$ cat src/rtl/nn_pkg.sv
// nn_pkg -- shared definitions for the training controller.
// Holds the datapath widths, the controller state encoding and the
// absolute-difference / saturating-add helpers used by the error accumulator.
package nn_pkg;

    localparam int DATA_W = 16;  // signed Q6.10 sample / core data
    localparam int FRAC_W = 10;  // fractional bits of the Q6.10 format
    localparam int ERR_W  = 24;  // epoch error accumulator width
    localparam int IDX_W  = 4;   // sample index / memory address width
    localparam int CNT_W  = 16;  // epoch counter width

    typedef enum logic [3:0] {
        ST_IDLE    = 4'd0,
        ST_FETCH   = 4'd1,
        ST_LOAD    = 4'd2,
        ST_ISSUE   = 4'd3,
        ST_WAIT    = 4'd4,
        ST_CAPTURE = 4'd5,
        ST_NEXT    = 4'd6,
        ST_DONE    = 4'd7,
        ST_ERR     = 4'd8
    } nn_state_t;

    // |a - b| for two signed DATA_W values. The difference needs DATA_W+1 bits,
    // but its magnitude never exceeds 2^DATA_W - 1, so it fits DATA_W unsigned.
    function automatic logic [DATA_W-1:0] abs_diff(
        input logic [DATA_W-1:0] a,
        input logic [DATA_W-1:0] b
    );
        logic [DATA_W:0] diff;
        logic [DATA_W:0] neg_diff;
        diff     = {a[DATA_W-1], a} - {b[DATA_W-1], b};
        neg_diff = (~diff) + {{DATA_W{1'b0}}, 1'b1};
        if (diff[DATA_W]) begin
            abs_diff = neg_diff[DATA_W-1:0];
        end else begin
            abs_diff = diff[DATA_W-1:0];
        end
    endfunction

    // acc + inc, clamped to all-ones instead of wrapping.
    function automatic logic [ERR_W-1:0] sat_add(
        input logic [ERR_W-1:0]  acc,
        input logic [DATA_W:0]   inc
    );
        logic [ERR_W:0] sum;
        sum = {1'b0, acc} + {{(ERR_W-DATA_W){1'b0}}, inc};
        if (sum[ERR_W]) begin
            sat_add = {ERR_W{1'b1}};
        end else begin
            sat_add = sum[ERR_W-1:0];
        end
    endfunction

endpackage

$ cat src/rtl/nn_err_acc.sv
// nn_err_acc -- per-epoch absolute error accumulator.
// Ports:
//   clk, res        clock, asynchronous active-low reset
//   add_en          add |a3_1-t_1| + |a3_2-t_2| to the running sum
//   clear           zero the running sum
//   snap            copy the running sum to epoch_err (uses pre-clear value)
//   a3_1, a3_2      core outputs for the current sample (Q6.10)
//   t_1, t_2        targets for the current sample (Q6.10)
//   epoch_err       snapshot of the last completed epoch's error
module nn_err_acc
    import nn_pkg::*;
(
    input  logic              clk,
    input  logic              res,
    input  logic              add_en,
    input  logic              clear,
    input  logic              snap,
    input  logic [DATA_W-1:0] a3_1,
    input  logic [DATA_W-1:0] a3_2,
    input  logic [DATA_W-1:0] t_1,
    input  logic [DATA_W-1:0] t_2,
    output logic [ERR_W-1:0]  epoch_err
);

    logic [ERR_W-1:0]  acc_r;
    logic [ERR_W-1:0]  epoch_err_r;
    logic [DATA_W-1:0] abs_1_s;
    logic [DATA_W-1:0] abs_2_s;
    logic [DATA_W:0]   smp_err_s;
    logic [ERR_W-1:0]  acc_next_s;

    // Sample error and the saturated next value of the running sum.
    always_comb begin
        abs_1_s    = abs_diff(a3_1, t_1);
        abs_2_s    = abs_diff(a3_2, t_2);
        smp_err_s  = {1'b0, abs_1_s} + {1'b0, abs_2_s};
        acc_next_s = sat_add(acc_r, smp_err_s);
    end

    // Running sum and epoch snapshot registers.
    always_ff @(posedge clk or negedge res) begin
        if (!res) begin
            acc_r       <= {ERR_W{1'b0}};
            epoch_err_r <= {ERR_W{1'b0}};
        end else begin
            if (snap) begin
                epoch_err_r <= acc_r;
            end
            if (clear) begin
                acc_r <= {ERR_W{1'b0}};
            end else if (add_en) begin
                acc_r <= acc_next_s;
            end
        end
    end

    assign epoch_err = epoch_err_r;

endmodule

$ cat src/rtl/nn_train_ctrl.sv
// nn_train_ctrl -- sequences training samples through a network core.
// For every epoch each sample is fetched from sample memory, handed to the
// core, the core's outputs are reported and the absolute error is summed.
// Ports:
//   clk, res                 clock, asynchronous active-low reset
//   start, abort             run control (start sampled in IDLE/DONE/ERR)
//   num_epochs               epochs to run, latched at start
//   smp_addr                 sample memory address (1-cycle read latency)
//   smp_k_1/2, smp_t_1/2     sample inputs / targets (Q6.10)
//   core_update_coeff        one-cycle request to the core
//   core_k_1/2               inputs presented to the core
//   core_finish, core_a3_1/2 core completion and outputs
//   out_valid, out_a3_1/2, out_idx  per-sample result pulse
//   epoch_cnt, epoch_err     completed epochs, last epoch's error sum
//   busy, done, err          status
module nn_train_ctrl
    import nn_pkg::*;
#(
    parameter int NUM_SAMPLES = 4,
    parameter int TIMEOUT     = 1023
) (
    input  logic              clk,
    input  logic              res,
    input  logic              start,
    input  logic              abort,
    input  logic [CNT_W-1:0]  num_epochs,
    output logic [IDX_W-1:0]  smp_addr,
    input  logic [DATA_W-1:0] smp_k_1,
    input  logic [DATA_W-1:0] smp_k_2,
    input  logic [DATA_W-1:0] smp_t_1,
    input  logic [DATA_W-1:0] smp_t_2,
    output logic              core_update_coeff,
    output logic [DATA_W-1:0] core_k_1,
    output logic [DATA_W-1:0] core_k_2,
    input  logic              core_finish,
    input  logic [DATA_W-1:0] core_a3_1,
    input  logic [DATA_W-1:0] core_a3_2,
    output logic              out_valid,
    output logic [DATA_W-1:0] out_a3_1,
    output logic [DATA_W-1:0] out_a3_2,
    output logic [IDX_W-1:0]  out_idx,
    output logic [CNT_W-1:0]  epoch_cnt,
    output logic [ERR_W-1:0]  epoch_err,
    output logic              busy,
    output logic              done,
    output logic              err
);

    localparam int WAIT_W = (TIMEOUT < 2) ? 1 : $clog2(TIMEOUT);
    localparam logic [WAIT_W-1:0] WAIT_LAST = WAIT_W'(TIMEOUT - 1);
    localparam logic [IDX_W-1:0]  LAST_IDX  = IDX_W'(NUM_SAMPLES - 1);

    nn_state_t          state_r;
    logic [IDX_W-1:0]   idx_r;
    logic [IDX_W-1:0]   smp_addr_r;
    logic [CNT_W-1:0]   num_epochs_r;
    logic [CNT_W-1:0]   epoch_cnt_r;
    logic [WAIT_W-1:0]  wait_cnt_r;
    logic [DATA_W-1:0]  k_1_r, k_2_r, t_1_r, t_2_r;
    logic [DATA_W-1:0]  a3_1_r, a3_2_r;
    logic [DATA_W-1:0]  out_a3_1_r, out_a3_2_r;
    logic [IDX_W-1:0]   out_idx_r;
    logic               out_valid_r;
    logic               update_r;
    logic               busy_r, done_r, err_r;

    logic               aborting_s;
    logic               last_smp_s;
    logic [CNT_W-1:0]   epoch_inc_s;
    logic               run_start_s;
    logic               acc_add_s;
    logic               epoch_end_s;
    logic               acc_clear_s;

    // Accumulator controls act on the same edge as the FSM transition,
    // so they are decoded combinationally from the current state; abort
    // suppresses every one of them.
    always_comb begin
        aborting_s  = (state_r != ST_IDLE) && abort;
        last_smp_s  = (idx_r == LAST_IDX);
        epoch_inc_s = epoch_cnt_r + 16'd1;
        run_start_s = (state_r == ST_IDLE) && start && (num_epochs != 16'd0);
        acc_add_s   = (state_r == ST_CAPTURE) && !abort;
        epoch_end_s = (state_r == ST_NEXT) && !abort && last_smp_s;
        acc_clear_s = run_start_s || epoch_end_s;
    end

    // Controller FSM with all status and datapath outputs registered.
    always_ff @(posedge clk or negedge res) begin
        if (!res) begin
            state_r      <= ST_IDLE;
            idx_r        <= {IDX_W{1'b0}};
            smp_addr_r   <= {IDX_W{1'b0}};
            num_epochs_r <= {CNT_W{1'b0}};
            epoch_cnt_r  <= {CNT_W{1'b0}};
            wait_cnt_r   <= {WAIT_W{1'b0}};
            k_1_r        <= {DATA_W{1'b0}};
            k_2_r        <= {DATA_W{1'b0}};
            t_1_r        <= {DATA_W{1'b0}};
            t_2_r        <= {DATA_W{1'b0}};
            a3_1_r       <= {DATA_W{1'b0}};
            a3_2_r       <= {DATA_W{1'b0}};
            out_a3_1_r   <= {DATA_W{1'b0}};
            out_a3_2_r   <= {DATA_W{1'b0}};
            out_idx_r    <= {IDX_W{1'b0}};
            out_valid_r  <= 1'b0;
            update_r     <= 1'b0;
            busy_r       <= 1'b0;
            done_r       <= 1'b0;
            err_r        <= 1'b0;
        end else begin
            update_r    <= 1'b0;
            out_valid_r <= 1'b0;
            if (aborting_s) begin
                // Counters and the epoch snapshot are deliberately kept.
                state_r <= ST_IDLE;
                busy_r  <= 1'b0;
            end else begin
                case (state_r)
                    ST_IDLE: begin
                        if (start) begin
                            err_r  <= 1'b0;
                            done_r <= 1'b0;
                            if (num_epochs == 16'd0) begin
                                state_r <= ST_DONE;
                                done_r  <= 1'b1;
                            end else begin
                                num_epochs_r <= num_epochs;
                                epoch_cnt_r  <= {CNT_W{1'b0}};
                                idx_r        <= {IDX_W{1'b0}};
                                smp_addr_r   <= {IDX_W{1'b0}};
                                busy_r       <= 1'b1;
                                state_r      <= ST_FETCH;
                            end
                        end
                    end
                    ST_FETCH: begin
                        state_r <= ST_LOAD;
                    end
                    ST_LOAD: begin
                        // Memory data is valid now, one cycle after the address.
                        k_1_r    <= smp_k_1;
                        k_2_r    <= smp_k_2;
                        t_1_r    <= smp_t_1;
                        t_2_r    <= smp_t_2;
                        update_r <= 1'b1;
                        state_r  <= ST_ISSUE;
                    end
                    ST_ISSUE: begin
                        wait_cnt_r <= {WAIT_W{1'b0}};
                        state_r    <= ST_WAIT;
                    end
                    ST_WAIT: begin
                        if (core_finish) begin
                            a3_1_r  <= core_a3_1;
                            a3_2_r  <= core_a3_2;
                            state_r <= ST_CAPTURE;
                        end else if (wait_cnt_r == WAIT_LAST) begin
                            err_r   <= 1'b1;
                            busy_r  <= 1'b0;
                            state_r <= ST_ERR;
                        end else begin
                            wait_cnt_r <= wait_cnt_r + {{(WAIT_W-1){1'b0}}, 1'b1};
                        end
                    end
                    ST_CAPTURE: begin
                        out_a3_1_r  <= a3_1_r;
                        out_a3_2_r  <= a3_2_r;
                        out_idx_r   <= idx_r;
                        out_valid_r <= 1'b1;
                        state_r     <= ST_NEXT;
                    end
                    ST_NEXT: begin
                        if (!last_smp_s) begin
                            idx_r      <= idx_r + 4'd1;
                            smp_addr_r <= idx_r + 4'd1;
                            state_r    <= ST_FETCH;
                        end else begin
                            idx_r       <= {IDX_W{1'b0}};
                            smp_addr_r  <= {IDX_W{1'b0}};
                            epoch_cnt_r <= epoch_inc_s;
                            if (epoch_inc_s == num_epochs_r) begin
                                busy_r  <= 1'b0;
                                done_r  <= 1'b1;
                                state_r <= ST_DONE;
                            end else begin
                                state_r <= ST_FETCH;
                            end
                        end
                    end
                    ST_DONE: begin
                        if (start) begin
                            state_r <= ST_IDLE;
                        end
                    end
                    ST_ERR: begin
                        if (start) begin
                            state_r <= ST_IDLE;
                        end
                    end
                    default: begin
                        busy_r  <= 1'b0;
                        state_r <= ST_IDLE;
                    end
                endcase
            end
        end
    end

    nn_err_acc u_err_acc (
        .clk       (clk),
        .res       (res),
        .add_en    (acc_add_s),
        .clear     (acc_clear_s),
        .snap      (epoch_end_s),
        .a3_1      (a3_1_r),
        .a3_2      (a3_2_r),
        .t_1       (t_1_r),
        .t_2       (t_2_r),
        .epoch_err (epoch_err)
    );

    assign smp_addr          = smp_addr_r;
    assign core_update_coeff = update_r;
    assign core_k_1          = k_1_r;
    assign core_k_2          = k_2_r;
    assign out_valid         = out_valid_r;
    assign out_a3_1          = out_a3_1_r;
    assign out_a3_2          = out_a3_2_r;
    assign out_idx           = out_idx_r;
    assign epoch_cnt         = epoch_cnt_r;
    assign busy              = busy_r;
    assign done              = done_r;
    assign err               = err_r;

endmodule

$ cat config.mk
export PLATFORM = asap7
export DESIGN_NAME = nn_train_ctrl
export DESIGN_NICKNAME = d
export VERILOG_FILES = /design/src/rtl/nn_pkg.sv /design/src/rtl/nn_err_acc.sv /design/src/rtl/nn_train_ctrl.sv
export SDC_FILE = /design/constraint.sdc
export NUM_CORES = 1
export LEC_CHECK = 0
export ABC_CLOCK_PERIOD_IN_PS = 1489
export BUFFER_PORTS_ARGS = -buffer_cell BUFx4_ASAP7_75t_R
export CORE_UTILIZATION = 39
export CORNER = WC
export CTS_CLUSTER_SIZE = 12
export DETAILED_ROUTE_END_ITERATION = 10
export PLACE_DENSITY = 0.58
export SETUP_SLACK_MARGIN = 5.0
export SYNTH_ARGS = -nofsm -noshare
export SYNTH_HDL_FRONTEND = slang
export SYNTH_SLANG_ARGS = --single-unit
$ cat constraint.sdc
# times in ps, capacitances in fF
create_clock -name clk -period 1489 [get_ports clk]
set_input_delay 148.9 -clock clk [delete_from_list [all_inputs] [get_ports clk]]
set_output_delay 148.9 -clock clk [all_outputs]
set_load 10 [all_outputs]
### Word-level counts from Yosys, hierarchy flattened

Index checks and enable logic that the tools add are counted.

| cells by class | value |
|---|---|
| reductions and logical operators | 29 |
| add/subtract/negate cells | 9 |
| muxes and demuxes | 46 |
| bitwise operators | 4 |
| equal/unequal tests | 27 |

Operators with widths:

| kind | count |
|---|---|
| 2-to-1 mux 16 bit | 5 |
| 2-to-1 mux 24 bit | 3 |
| adder 16 x 1 -> 16 bit, second input constant | 3 |
| subtractor 16 x 16 -> 17 bit | 2 |
| 2-to-1 mux 4 bit | 8 |
| NOT 16 bit | 2 |
| one-hot mux 16 bit (2 select lines) | 1 |
| one-hot mux 4 bit (8 select lines) | 1 |
| adder 24 x 17 -> 25 bit | 1 |
| 2-to-1 mux 10 bit | 2 |
| one-hot mux 10 bit (2 select lines) | 1 |
| 2-to-1 mux 1 bit | 18 |
| adder 16 x 16 -> 17 bit | 1 |
| == test 16 bit | 1 |
| == test 4 x 3 -> 1 bit, second input constant | 4 |
| zero test 16 bit | 1 |
| nonzero test 16 bit | 1 |
| != test 3 bit, second input constant | 5 |
| AND reduction 5 bit | 3 |
| == test 4 x 2 -> 1 bit, second input constant | 3 |
| != test 2 bit, second input constant | 6 |
| AND reduction 4 bit | 3 |
| adder 10 x 1 -> 10 bit, second input constant | 1 |
| == test 10 bit, second input constant | 1 |
| other kinds (23) | 38 |

| word-level totals | value |
|---|---|
| input port bits | 117 |
| bits in registers | 235 |
| output and inout port bits | 117 |

### Longest topological paths before layout

Gate-level depths: netlist of the first run.

| depth | value |
|---|---|
| depth after elaboration | 9 |
| gate-level depth with buffers | 32 |
| gate-level depth less buffers | 30 |

### Modules after synthesis

Synthesis of the first run repeated with hierarchy kept, for this count alone.

| unflattened totals | value |
|---|---|
| cell total of the unflattened synthesis | 1685 |
| area total of the unflattened synthesis | 228.746 um^2 |

Modules (own cells, without submodules):

| module | times used | area each (um^2) | seq. area each (um^2) | cells an instance |
|---|---|---|---|---|
| nn_train_ctrl | 1 | 134.559 | 70.888 | 946 |
| nn_err_acc | 1 | 94.187 | 18.196 | 739 |

### Least setup slack after synthesis of the first run

No wires, ideal clock.

| path | value |
|---|---|
| path kind | register to register |
| from | register t_1_r[1] |
| to | register u_err_acc.acc_r[23] |
| path buffers | 1 |
| arrival | 1558.5 ps |
| period minus slack after synthesis | 1597.5 ps |
| slack | -108.5 ps |
| setup time | 39.1 ps |
| stages on the path, launching flop included | 31 |
| path through | DFFASRHQNx1 INVx1 AO22x1 AOI211x1 AOI21x1 OAI21x1 AOI221x1 MAJx2 INVx1 MAJx2 MAJx2 FAx1 BUFx2 OA21x2 AO21x1 AO21x1 OR4x1 AO211x2 OR4x1 NAND2x1 XNOR2x2 FAx1 AND2x2 MAJx2 OR3x1 AO21x1 OA211x2 OR5x1 OR3x1 OR3x1 AOI21x1 |

| between the ends | value |
|---|---|
| longest elaborated chain between the ends | 9 |

Ends and longest elaborated chain:

| what | RTL line | source |
|---|---|---|
| start, declared | nn_train_ctrl.sv:59 | `logic [DATA_W-1:0] k_1_r, k_2_r, t_1_r, t_2_r;` |
| start signal, assigned | nn_train_ctrl.sv:99 | `t_1_r <= {DATA_W{1'b0}};` |
| start signal, assigned | nn_train_ctrl.sv:144 | `t_1_r <= smp_t_1;` |
| subtractor 16 x 16 -> 17 bit * | nn_pkg.sv:32 | `diff = {a[DATA_W-1], a} - {b[DATA_W-1], b};` |
| NOT 16 bit | nn_pkg.sv:33 | `neg_diff = (~diff) + {{DATA_W{1'b0}}, 1'b1};` |
| adder 16 x 1 -> 16 bit | nn_pkg.sv:33 |  |
| 2-to-1 mux 16 bit * | nn_pkg.sv:34 | `if (diff[DATA_W]) begin` |
| adder 16 x 16 -> 17 bit * | nn_err_acc.sv:36 | `smp_err_s = {1'b0, abs_1_s} + {1'b0, abs_2_s};` |
| adder 24 x 17 -> 25 bit * | nn_pkg.sv:47 | `sum = {1'b0, acc} + {{(ERR_W-DATA_W){1'b0}}, inc};` |
| 2-to-1 mux 24 bit * | nn_pkg.sv:48 | `if (sum[ERR_W]) begin` |
| 2-to-1 mux 24 bit * | nn_err_acc.sv:51 | `end else if (add_en) begin` |
| 2-to-1 mux 24 bit * | nn_err_acc.sv:49 | `if (clear) begin` |
| end signal, assigned | nn_err_acc.sv:43 | `acc_r <= {ERR_W{1'b0}};` |
| end signal, assigned | nn_err_acc.sv:50 | `acc_r <= {ERR_W{1'b0}};` |
| end signal, assigned | nn_err_acc.sv:52 | `acc_r <= acc_next_s;` |
| end, declared | nn_err_acc.sv:25 | `logic [ERR_W-1:0] acc_r;` |

Every way passes the cells marked *; elsewhere a longest branch is shown, timed or not. The select of a mux whose other input is x is not followed.
A chain may end at the register's enable or synchronous reset.

### Worst setup path in the final report of the first run

| path | value |
|---|---|
| from | register a3_1_r[5] |
| to | register u_err_acc.acc_r[23] |

| between the ends | value |
|---|---|
| longest elaborated chain between the ends | 9 |

Ends and longest elaborated chain:

| what | RTL line | source |
|---|---|---|
| start, declared | nn_train_ctrl.sv:60 | `logic [DATA_W-1:0] a3_1_r, a3_2_r;` |
| start signal, assigned | nn_train_ctrl.sv:101 | `a3_1_r <= {DATA_W{1'b0}};` |
| start signal, assigned | nn_train_ctrl.sv:155 | `a3_1_r <= core_a3_1;` |
| subtractor 16 x 16 -> 17 bit * | nn_pkg.sv:32 |  |
| NOT 16 bit | nn_pkg.sv:33 |  |
| adder 16 x 1 -> 16 bit | nn_pkg.sv:33 |  |
| 2-to-1 mux 16 bit * | nn_pkg.sv:34 |  |
| adder 16 x 16 -> 17 bit * | nn_err_acc.sv:36 |  |
| adder 24 x 17 -> 25 bit * | nn_pkg.sv:47 |  |
| 2-to-1 mux 24 bit * | nn_pkg.sv:48 |  |
| 2-to-1 mux 24 bit * | nn_err_acc.sv:51 |  |
| 2-to-1 mux 24 bit * | nn_err_acc.sv:49 |  |

Marked as above.

==> flow_summary_export.csv, run 1 <==
group,metric,value,unit
outcome,run_status,"finished, final reports clean",
clocking,cts_max_level,1,
critical_path,worst_ep_arrival_time,1563,ps
clocking,cts_num_sinks,235,
min_path,hold_path_class,"in -> async",
placement,place.gp.congestion,0.5780,
die,pin_count,234,
placement,pre_cts_slack,-66.40,ps
detailed_routing,drt_iter0_markers,252,
final_layout,finalCoreUtilization,48.08,%
final_layout,fillers,2891,
logic_synthesis,synth_cells,1564,
clocking,worst_skew_pair.late_latency,135,ps
die,die_area,654.0,µm²
logic_synthesis,netlist.area_leader.share,41.10,%
clocking,cts_tree,"built",
detailed_routing,route.antenna.remaining_nets,0,
clocking,cts-root-to-sink-buffers,3,
timing,timing.max_slew.rel_slack,23.60,%
critical_path,path_max_fanout,4,
final_layout,drive_above_1_share,35.73,%
clocking,holdBufCountCts,0,
final_layout,multiInputGateArea,112.2,µm²
critical_path,path_delay_family,"compound AO/OA/AOI/OAI gates",
critical_path,type_of_the_worst_setup_path,"reg -> reg",
placement,dp.final_hpwl,3794,µm
final_layout,finalInstanceArea,265.9,µm²
timing,max_freq,0.6768,GHz
die,die_w,25.57,µm
timing,tightest_pin_transition,244.5,ps
clocking,cts-root-buf,"BUFx8_ASAP7_75t_R",
placement,placedInstanceArea,256.4,µm²
logic_synthesis,yosysUniqueCellTypes,41,
global_route,first_global_vias,14360,
logic_synthesis,async_sr_flop_fraction,100.0,%
critical_path,timing.critical_path.required,1574,ps
timing,final.setup_skew,16.33,ps
run,cap_viol_max_count,0,
final_layout,area_growth,22.68,%
critical_path,critPathLaunch,"a3_1_r[5]",
detailed_routing,route.final.wire_length,4972,µm
global_route,grt_start_max_net_pins,80,
logic_synthesis,yosys_register_bits,235,
logic_synthesis,synth_flop_cell,"DFFASRHQNx1_ASAP7_75t_R",
detailed_routing,detail_route.drc_violations,0,
critical_path,critical_path.slowest_cell,"DFFASRHQNx1_ASAP7_75t_R",
logic_synthesis,synthTopCellsByArea,"DFFASRHQNx1_ASAP7_75t_R (41%), AO21x1_ASAP7_75t_R (7.4%), XNOR2x2_ASAP7_75t_R (6.2%)",
critical_path,timing.critical_path.from_type,"register",
timing,finalSetupViolCount,0,
timing,rsz0062_at_grt,"true",
timing,final-max-slew-violation-count,0,
critical_path,cp_slowest_stage_delay,103,ps
detailed_routing,vias,15480,
logic_synthesis,synth-warning-count,1,
die,start_util,39.19,%
timing,final_period_minus_worst_setup_slack,1477,ps
die,fp.dieH,25.57,µm
final_layout,layout.cells.most_common_list,"DFFASRHQNx1_ASAP7_75t_R (235), TIEHIx1_ASAP7_75t_R (235), BUFx4_ASAP7_75t_R (232)",
final_layout,antennaDiodeCount,0,
critical_path,critical_path_buf_inv_count,2,
logic_synthesis,synth_top_cell_by_area,"DFFASRHQNx1_ASAP7_75t_R",
critical_path,timing.rr.start,"a3_1_r[5]",
clocking,clock_pin_slew_on_the_worst_setup_and_hold_paths,19,ps
die,rows,87,
logic_synthesis,syn_avg_cell_area,0.1386,µm²
timing,hold_viol_final,0,
critical_path,cp-end-kind,"register",
detailed_routing,dr.pass1.iters,4,
logic_synthesis,synth_sequential_area_ratio,41.10,%
global_route,globalRoute.totalOverflow,0,
timing,post-route-worst-setup-slack,11.51,ps
die,coreArea,553.0,µm²
final_layout,final_net_count,2226,
global_route,global_routing_usage_summed_across_all_routing_layers,9.119,%
timing,layout_worst_path_cycle_share,99.23,%
logic_synthesis,synth.cell_area,216.7,µm²
detailed_routing,routed_via_density,6.845,
clocking,inserted_clock_buffers,23,
detailed_routing,wl_per_cell,2.198,µm
placement,port-buffer-count,233,
global_route,first_pass_grt_wire_length,7655,µm
final_layout,sequential_cell_area,89.08,µm²
==> routing by layer <==
| metal | vias up | wire, µm | track usage, % |
|---|---|---|---|
| M7 | - | 0 | 0 |
| M6 | 0 | 0 | 0 |
| M5 | 4 | 133 | 1.489 |
| M4 | 138 | 516 | 3.563 |
| M3 | 794 | 2362 | 18.19 |
| M2 | 8646 | 1959 | 21.43 |
| M1 | 5902 | - | - |
==> path summary, 6_finish.rpt <==
kind | endpoint | slack, ps | cells past startpoint
worst max-delay path | u_err_acc.acc_r[23] | 12 | 31
worst min-delay path | num_epochs_r[7] | 29 | 1
worst max register to register | u_err_acc.acc_r[23] | 12 | 31
worst min register to register | wait_cnt_r[7] | 85 | 1
max in group asynchronous | core_k_2[12] | 1258 | 2
min in group clk | err | 43 | 2
==> metrics by stage <==
| stage | hold WS, ps | std cells | setup TNS (ps) |
|---|---|---|---|
| 2_1_floorplan | 80.46 | 1798 | -236.1 |
| 3_3_place_gp | 84.99 | 2208 | -119.0 |
| 3_5_place_dp | 84.47 | 2208 | -312.9 |
| 4_1_cts | 25.83 | 2252 | -2.890 |
| 5_1_grt | 22.94 | 2262 | -118.1 |
| 6_report | 29.42 | 2262 | 0 |
==> layout make-up <==
type	instances	area share, %
clock buffers	23	2.610
repair buffers	341	12.11
tie cells	235	3.866
well taps	174	1.908
flip-flops and latches	235	33.50
multi-input cells	1029	42.21
inverters	223	3.701
clock inverters	2	0.08773
==> kinds of logic (layout without fill, tap and decap cells) <==
kind of cell             count (synthesis)  in the layout  synth area share [%]
AO/OA/AOI/OAI                          422            422                 20.79
other                                    1            235               0.02018
AND/OR/NAND/NOR                        432            432                 17.85
XOR/XNOR                               132            132                 9.802
buffers and inverters                  299            589                 7.124
flip-flops                             235            235                 41.10
adder cells (fa/ha/maj)                 43             43                 3.310
==> repair_timing <==
item / 4_1_cts / 5_1_grt
endpoints found under the hold margin: 0 / 0
pin swaps: 12 / 8
resized for setup: 2 / 2
endpoints found under the setup margin: 15 / 21
gates cloned: 0 / 0
setup buffers: 19 / 12
==> synth_stat cells (36+ instances only) <==
master and n:
XOR2x2_ASAP7_75t_R 43, OAI21x1_ASAP7_75t_R 39, OR3x1_ASAP7_75t_R 76, INVx1_ASAP7_75t_R 223
NOR2x1_ASAP7_75t_R 105, BUFx2_ASAP7_75t_R 74, OR2x2_ASAP7_75t_R 36, AND2x2_ASAP7_75t_R 59
OA21x2_ASAP7_75t_R 105, DFFASRHQNx1_ASAP7_75t_R 235, NAND2x1_ASAP7_75t_R 79, AO21x1_ASAP7_75t_R 184
XNOR2x2_ASAP7_75t_R 84
==> registers in the layout, indices dropped and copies added, names as in the netlist, 4 cells and up <==
register and count:
t_1_r 16, state_r 4, core_k_2 16, core_k_1 16, a3_1_r 16, out_idx 4, wait_cnt_r 10, smp_addr 4
out_a3_1 16, u_err_acc.epoch_err 24, u_err_acc.acc_r 24, a3_2_r 16, t_2_r 16, out_a3_2 16, epoch_cnt 16, num_epochs_r 16
Power of run 1 is left out: the tool's default activity adds up to more than one toggle a clock period on the data nets, which glitch-free logic cannot reach.
==> run 2: changes to the inputs <==
Settings changed: RECOVER_POWER from default to 25, SLEW_MARGIN from default to 20.
==> run 2 against run 1 <==
The flow now finishes with violations (max-slew violations). Non-clock buffer count increased by 2. Design area about the same. Worst setup slack got worse by 3.2 ps. First-iteration DRC count increased by 15%. Cell count about the same. Worst hold slack improved by 13 ps. Critical endpoint unchanged.
==> flow_summary_export.csv, run 2 (synthesized netlist as in run 1, its figures left out) <==
group,metric,value,unit
outcome,run_status,"finished with violations",
outcome,violations,"max-slew violations",
global_route,first_global_vias,14360,
placement,numPlacedInstances,2208,
placement,port-buffer-count,233,
global_route,grt_start_max_net_pins,80,
critical_path,timing.critical_path.from_type,"register",
die,rows,87,
critical_path,timing.critical_path.required,1574,ps
final_layout,final_net_count,2228,
final_layout,fillers,2897,
timing,hold_viol_final,0,
critical_path,cp-end-kind,"register",
min_path,hold_path_class,"in -> reg",
critical_path,critical_path.slowest_cell,"DFFASRHQNx1_ASAP7_75t_R",
critical_path,cp_slowest_stage_delay,103,ps
die,start_util,39.19,%
detailed_routing,detail_route.drc_violations,0,
timing,layout_worst_path_cycle_share,99.44,%
critical_path,worst_ep_arrival_time,1565,ps
clocking,cts_max_level,1,
critical_path,path_max_fanout,4,
detailed_routing,route.final.wire_length,4969,µm
clocking,cts_tree,"built",
die,fp.dieH,25.57,µm
run,cap_viol_max_count,0,
clocking,cts-root-buf,"BUFx8_ASAP7_75t_R",
final_layout,layout.cells.most_common_list,"DFFASRHQNx1_ASAP7_75t_R (235), TIEHIx1_ASAP7_75t_R (235), BUFx4_ASAP7_75t_R (232)",
timing,tightest_pin_transition,568.8,ps
clocking,clock_pin_slew_on_the_worst_setup_and_hold_paths,18,ps
die,coreArea,553.0,µm²
placement,place.gp.congestion,0.5780,
die,die_area,654.0,µm²
timing,final.setup_skew,16.59,ps
clocking,cts_num_sinks,235,
timing,final-max-slew-violation-count,200,
detailed_routing,wl_per_cell,2.195,µm
detailed_routing,drt_iter0_markers,289,
final_layout,drive_above_1_share,35.79,%
clocking,worst_skew_pair.late_latency,135,ps
placement,dp.final_hpwl,3794,µm
detailed_routing,vias,15480,
clocking,cts-root-to-sink-buffers,3,
clocking,inserted_clock_buffers,23,
critical_path,type_of_the_worst_setup_path,"reg -> reg",
placement,placedInstanceArea,256.4,µm²
timing,finalSetupViolCount,0,
global_route,global_routing_usage_summed_across_all_routing_layers,9.119,%
final_layout,area_growth,22.75,%
global_route,globalRoute.totalOverflow,0,
final_layout,finalInstanceArea,266.0,µm²
final_layout,finalCoreUtilization,48.10,%
timing,max_freq,0.6753,GHz
final_layout,antennaDiodeCount,0,
detailed_routing,dr.pass1.iters,4,
final_layout,post_layout_nonfiller_instances,2264,
die,pin_count,234,
die,die_w,25.57,µm
timing,final_period_minus_worst_setup_slack,1481,ps
clocking,holdBufCountCts,0,
timing,rsz0062_at_grt,"true",
global_route,first_pass_grt_wire_length,7655,µm
timing,timing.max_slew.rel_slack,-77.75,%
detailed_routing,route.antenna.remaining_nets,0,
detailed_routing,routed_via_density,6.839,
## run 2: cell types whose count changed in the layout (fill, tap and decap cells not counted), sizes merged
| cell | change |
|---|---|
| BUF | +2 |
## run 2: cell type report
cell class / count / area, µm² / area share [%]
tap: 174 / 5.074 / 1.907
sequential: 235 / 89.08 / 33.48
timing repair buffer: 343 / 32.35 / 12.16
inverter: 223 / 9.842 / 3.699
tie: 235 / 10.28 / 3.864
clock buffer: 23 / 6.940 / 2.609
clock inverter: 2 / 0.2333 / 0.08769
multi-input combinational: 1029 / 112.2 / 42.19
## run 2: worst max-delay path, delay by kind of cell, from the launching register on
kind,cells,cell delay [ps]
buffers and inverters,2,42
xor gates and xnor gates,3,184
AOI/OAI and AO/OA,13,461
and+or+nand+nor,8,386
DFF,1,103
adders and majority gates,5,250
## run 2: through the flow
stage | TNS (ps) | worst slack (ps) | hold WS, ps
floorplan | -236.1 | -64.97 | 80.46
global placement | -119.0 | -34.18 | 84.99
detailed placement | -312.9 | -66.40 | 84.47
CTS | -2.890 | -2.890 | 25.83
global route | -118.1 | -36.33 | 37.06
finish | 0 | 8.275 | 42.10
## run 2: path summary, 6_finish.rpt
kind / slack (ps) / endpoint / startpoint / depth (start not counted)
max: 8 / u_err_acc.acc_r[23] / a3_1_r[5] / 31
min: 42 / err / start / 2
max reg2reg: 8 / u_err_acc.acc_r[23] / a3_1_r[5] / 31
min reg2reg: 85 / wait_cnt_r[7] / wait_cnt_r[7] / 1
max in group asynchronous: 929 / a3_2_r[7] / res / 2
min in group asynchronous: 156 / num_epochs_r[7] / res / 1
## run 2: what timing repair did
item | in CTS | in global routing
endpoints found under the setup margin | 15 | 21
pin swaps | 12 | 8
hold endpoints to repair | 0 | 0
gates resized for setup | 2 | 2
setup buffers | 19 | 12
## run 2: routing by layer
| layer | global-route usage [%] | wire length [µm] | vias to the layer above |
|---|---|---|---|
| M6 | 0 | 0 | 0 |
| M2 | 21.43 | 1966 | 8664 |
| M4 | 3.563 | 510 | 141 |
| M3 | 18.19 | 2355 | 768 |
| M1 | - | - | 5906 |
| M7 | 0 | 0 | - |
| M5 | 1.489 | 135 | 4 |
Power of run 2 is left out for the same reason.
